**src/rtl/regfile_mp.sv**
```systemverilog
// Multi-port integer register file with zeroing sweep after reset and busy scoreboard.
// Optional same-cycle write-to-read forwarding under `REGFILE_BYPASS_EN.
module regfile_mp #(
    parameter int unsigned XLEN  = 32,
    parameter int unsigned NREGS = 32,
    parameter int unsigned NRD   = 2,
    parameter int unsigned NWR   = 2
) (
    input  logic                      clk,
    input  logic                      reset_n,
    input  logic                      run,
    output logic                      ready,
    input  logic [NRD*$clog2(NREGS)-1:0] raddr,
    output logic [NRD*XLEN-1:0]       rdata,
    output logic [NRD-1:0]            rbusy,
    input  logic [NWR*$clog2(NREGS)-1:0] waddr,
    input  logic [NWR*XLEN-1:0]       wdata,
    input  logic [NWR-1:0]            we,
    input  logic [NWR-1:0]            wclr,
    input  logic [$clog2(NREGS)-1:0]  iss_addr,
    input  logic                      iss_vld,
    output logic [NREGS-1:0]          busy
);

    localparam int unsigned AW = $clog2(NREGS);

    typedef enum logic {
        S_INIT  = 1'b0,
        S_READY = 1'b1
    } state_t;

    state_t            state;
    logic [AW-1:0]     cnt;
    logic [XLEN-1:0]   mem [NREGS];
    logic [NREGS-1:0]  busy_nxt;
    logic              active;

    assign active = (state == S_READY) && run;
    assign ready  = (state == S_READY);

    // Sweep sequencer: INIT walks every address once, then READY until reset.
    always_ff @(posedge clk or negedge reset_n) begin
        if (!reset_n) begin
            state <= S_INIT;
            cnt   <= '0;
        end else if (state == S_INIT) begin
            cnt <= cnt + AW'(1);
            if (cnt == AW'(NREGS - 1)) begin
                state <= S_READY;
            end
        end
    end

    // Storage: zeroed by the sweep; later ports overwrite earlier ones on address collision.
    always_ff @(posedge clk) begin
        if (state == S_INIT) begin
            mem[cnt] <= '0;
        end else if (run) begin
            for (int w = 0; w < NWR; w++) begin
                if (we[w] && waddr[w*AW +: AW] != '0) begin
                    mem[waddr[w*AW +: AW]] <= wdata[w*XLEN +: XLEN];
                end
            end
        end
    end

    // Scoreboard update: clears first so a same-cycle issue (new producer) wins.
    always_comb begin
        busy_nxt = busy;
        if (active) begin
            for (int w = 0; w < NWR; w++) begin
                if (we[w] && wclr[w]) begin
                    busy_nxt[waddr[w*AW +: AW]] = 1'b0;
                end
            end
            if (iss_vld && iss_addr != '0) begin
                busy_nxt[iss_addr] = 1'b1;
            end
        end
        busy_nxt[0] = 1'b0;
    end

    always_ff @(posedge clk or negedge reset_n) begin
        if (!reset_n) begin
            busy <= '0;
        end else begin
            busy <= busy_nxt;
        end
    end

    // Combinational read ports; x0 and the INIT phase always read as zero.
    always_comb begin
        rdata = '0;
        rbusy = '0;
        for (int r = 0; r < NRD; r++) begin
            if (state == S_READY && raddr[r*AW +: AW] != '0) begin
                rdata[r*XLEN +: XLEN] = mem[raddr[r*AW +: AW]];
                rbusy[r]              = busy[raddr[r*AW +: AW]];
`ifdef REGFILE_BYPASS_EN
                for (int w = 0; w < NWR; w++) begin
                    if (active && we[w] && waddr[w*AW +: AW] == raddr[r*AW +: AW]) begin
                        rdata[r*XLEN +: XLEN] = wdata[w*XLEN +: XLEN];
                        rbusy[r]              = busy[raddr[r*AW +: AW]] & ~wclr[w];
                    end
                end
`endif
            end
        end
    end

endmodule

```
**config.mk**
```make
export PLATFORM = ihp-sg13g2
export DESIGN_NAME = regfile_mp
export DESIGN_NICKNAME = d
export VERILOG_FILES = /design/src/rtl/regfile_mp.sv
export SDC_FILE = /design/constraint.sdc
export NUM_CORES = 2
export LEC_CHECK = 0
export ABC_CLOCK_PERIOD_IN_PS = 1900
export BUFFER_PORTS_ARGS = -buffer_cell sg13g2_buf_2
export CORE_AREA = 20 20 570 573
export CTS_BUF_LIST = sg13g2_buf_4 sg13g2_buf_8 sg13g2_buf_16
export CTS_CLUSTER_DIAMETER = 150
export CTS_CLUSTER_SIZE = 5
export DETAILED_ROUTE_END_ITERATION = 12
export DIE_AREA = 0 0 590 593
export PLACE_DENSITY = 0.6
export SYNTH_ARGS = -nofsm -noshare
export SYNTH_HDL_FRONTEND = slang
export SYNTH_SLANG_ARGS = --single-unit
```
**constraint.sdc**
```tcl
create_clock -name clk -period 1.9 [get_ports clk]
set_input_delay 0.38 -clock clk [delete_from_list [all_inputs] [get_ports clk]]
set_output_delay 0.38 -clock clk [all_outputs]
set_load 0.02 [all_outputs]
```
==> results.toml <==
[run_status]
outcome = "finished, violations left"
violations = "fanout limit, setup timing"

[cells_and_area]
nets = 8837
multiInputGateArea_um2 = 69400
area_growth_pct = 26.4
fill_cells = 15000
stdcell_count = 8756
regArea_um2 = 52000
utilization_pct = 56.7
final_layout_size_suffix_gt1_share_pct = 19.8

[setup_path]
critPathBufInv = 6
r2r-start = "ready"
critPathArrivalTime_ns = 2.20
r2r-end = "mem[17][4]"
r2r_cells = 13
critical_path_class = "in2out"
cp_cell_sequence = "buf_2 > buf_8 > buf_1 > nand2_1 > buf_1 > o21ai_1 > a221oi_1 > buf_8 > buf_16"
slowest_delay_ns = 0.71
r2r_setup_slack_ns = 0.09
cp.required_ns = 1.52
crit_family = "buffers and inverters"
crit_path_max_fanout = 5
cp_slowest_cell = "a221oi_1"
start_kind = "primary input"
endpoint_kind = "primary output"

[global_route]
grt_pass1_wl_um = 595000
gr-total-overflow = 0
grt_pass1_vias = 61200
grt_use_total_pct = 15.6
grt_max_degree = 17
antenna_found_initial = 12

[timing]
setup_tns_ns = -18.05
worst_slack_ns = -0.683
period_minus_slack_ns = 2.58
fanout_violations = 3
hold_slack_ns = 0.179
max_freq_ghz = 0.387
hold_viol = 0
worst_pin_slew_ns = 0.866
slew_headroom_pct = 65.5
setup_viol = 66
rsz0062_at_grt = "yes"
slew_violations = 0
finalClockSkew_ns = 0.0140
fin_crit_sh_pct = 136

[hold_path]
hp-class = "in2async"

[power]
power_mw = 70.7
power.leakage_nw = 9730
vdd_drop_max_uv = 20700
powerDensity_nw_per_um2 = 414

[cts]
clkSinkCount = 1060
cts_htree_levels = 5
tritoncts = "built"
clk_path_buf_depth = 4
clk_latency_ns = 0.45
cts_buffers = 262
root_buffer = "buf_16"
clk_pin_slew_ns = 0.02

[detailed_routing]
wl_metal4_um = 31800
first_pass_iters = 5
wl_metal3_um = 200000
metal2_length_um = 202000
postRouteAntennaNets = 0
vias_per_cell = 7.15
drt_iter0_drc = 5080
num_vias = 62600
wl_per_cell_um = 50.0
wl_um = 437000
drc = 0

[floorplanning]
io_pins = 196
die_area_um2 = 350000
initial_utilization_pct = 44.9
dieHeight_um = 593
n_tap_cell = 0
die_x_um = 590
rows = 145
core_area_um2 = 301000

[synth]
synth_flop_cell = "dfrbpq_1"
synth.distinct_cells = 41
netlist_instances = 6445
syn-mean-instance-area_um2 = 21.0
ys_seq_area_share_pct = 38.4
syn-cell-area_um2 = 135000
ys_warn_count = 1
ys_seq_elements = 1060

[placement]
gp_congestion = 0.543
portBuffers = 194
dp_cells = 8418
hpwl_um = 343000

[run]
drv_cap = 0
==> cell type report <==
type | instances | area share, %
diodes | 4 | 0.0127
clock buffers | 274 | 7.26
clock inverters | 2 | 0.00637
inverters | 35 | 0.121
multi-input cells | 4385 | 40.6
flip-flops and latches | 1060 | 30.5
tie cells | 1024 | 4.35
repair buffers | 1972 | 17.2
==> power breakdown <==
part / internal (mW) / switching, mW
combinational: 4.34 / 3.52
sequential: 32.1 / 0.821
clock: 20.9 / 9.02
==> layout by cell type (no fill, tap or decap), drive strengths merged, types with 4 or more instances in the layout <==
cell          n
or2          24
inv          37
nor2        346
buf        2246
a22oi        97
nor4         37
mux2       1533
nand2       315
antennanp     4
a21oi        70
nand4       251
and3         10
dfrbpq     1060
or4          15
nor2b       155
mux4        517
tiehi      1023
nand3       242
nand2b       93
and2        186
nand3b        8
a221oi       47
o21ai       385
nor3         41
==> stage by stage <==
step	setup slack, ns	cell area (µm²)
after floorplan	0.0586	143000
after global placement	-0.930	155000
after detailed placement	-0.914	155000
after CTS	-0.717	170000
after global routing	-0.808	171000
final	-0.683	171000
==> cell usage after synthesis (4+ instances only) <==
cell type  instances  area, µm²
mux2_1          1533      27800
dfrbpq_1        1060      51900
mux4_1           517      19700
o21ai_1          385       3490
nor2_1           341       2470
nand2_1          311       2260
buf_4            260       3770
buf_2            257       2330
nand4_1          251       2730
nand3_1          242       2200
buf_1            205       1490
buf_8            202       4760
and2_1           186       1690
nor2b_1          153       1390
a22oi_1           97       1050
nand2b_1          93        844
a21oi_1           60        544
a221oi_1          47        682
buf_16            39       1770
nor3_1            34        308
inv_1             33        180
nor4_1            30        327
or2_1             24        218
or4_1             15        218
a21oi_2           10        145
and3_1             8        102
nand3b_1           8        102
nor3_2             7        114
nor4_2             7        152
nor2_2             5       54.4
nand2_2            4       43.5
==> sequential cells by signal (all words and copies together) (netlist names) <==
name / flops
busy: 31
ready: 1
mem: 1023
cnt: 5
==> logic make-up after synthesis <==
kind of cell / Yosys count / share of synthesized area, %
muxes: 2050 / 35.2
and+or+nand+nor: 1729 / 11.4
DFF: 1060 / 38.4
buffers and inverters: 998 / 10.6
AOI/OAI and AO/OA: 602 / 4.41
xor gates and xnor gates: 4 / 0.0430
other: 2 / 0.0107
==> per-layer routing <==
metal   vias up  global-route usage, %  part of all wire (%)
Metal1    28700                      -                     -
Metal2    30500                   35.6                    46
Metal3     3180                   26.2                    46
Metal4      158                   1.37                   7.3
Metal5        -                  0.238                  0.68
==> repair_timing <==
item                                   in CTS  in global routing
pin swaps                                  65                 38
setup endpoints to repair                  74                397
gates cloned                                0                  0
gates resized for setup                   308                 65
endpoints found under the hold margin       0                  0
setup buffers                              53                 30
hold buffers                                0                  0
==> worst max-delay path by stage <==
stage	slack, ns	startpoint	cells past startpoint	endpoint
after CTS	-0.72	mem[12][15]	7	rdata[47]
after global routing	-0.81	mem[12][15]	7	rdata[47]
after global placement	-0.93	raddr[5]	10	rdata[63]
after floorplan	0.06	raddr[5]	7	rdata[51]
after detailed placement	-0.91	raddr[5]	10	rdata[63]
final	-0.68	raddr[9]	9	rdata[47]
Power figures use the tool's default switching activity.
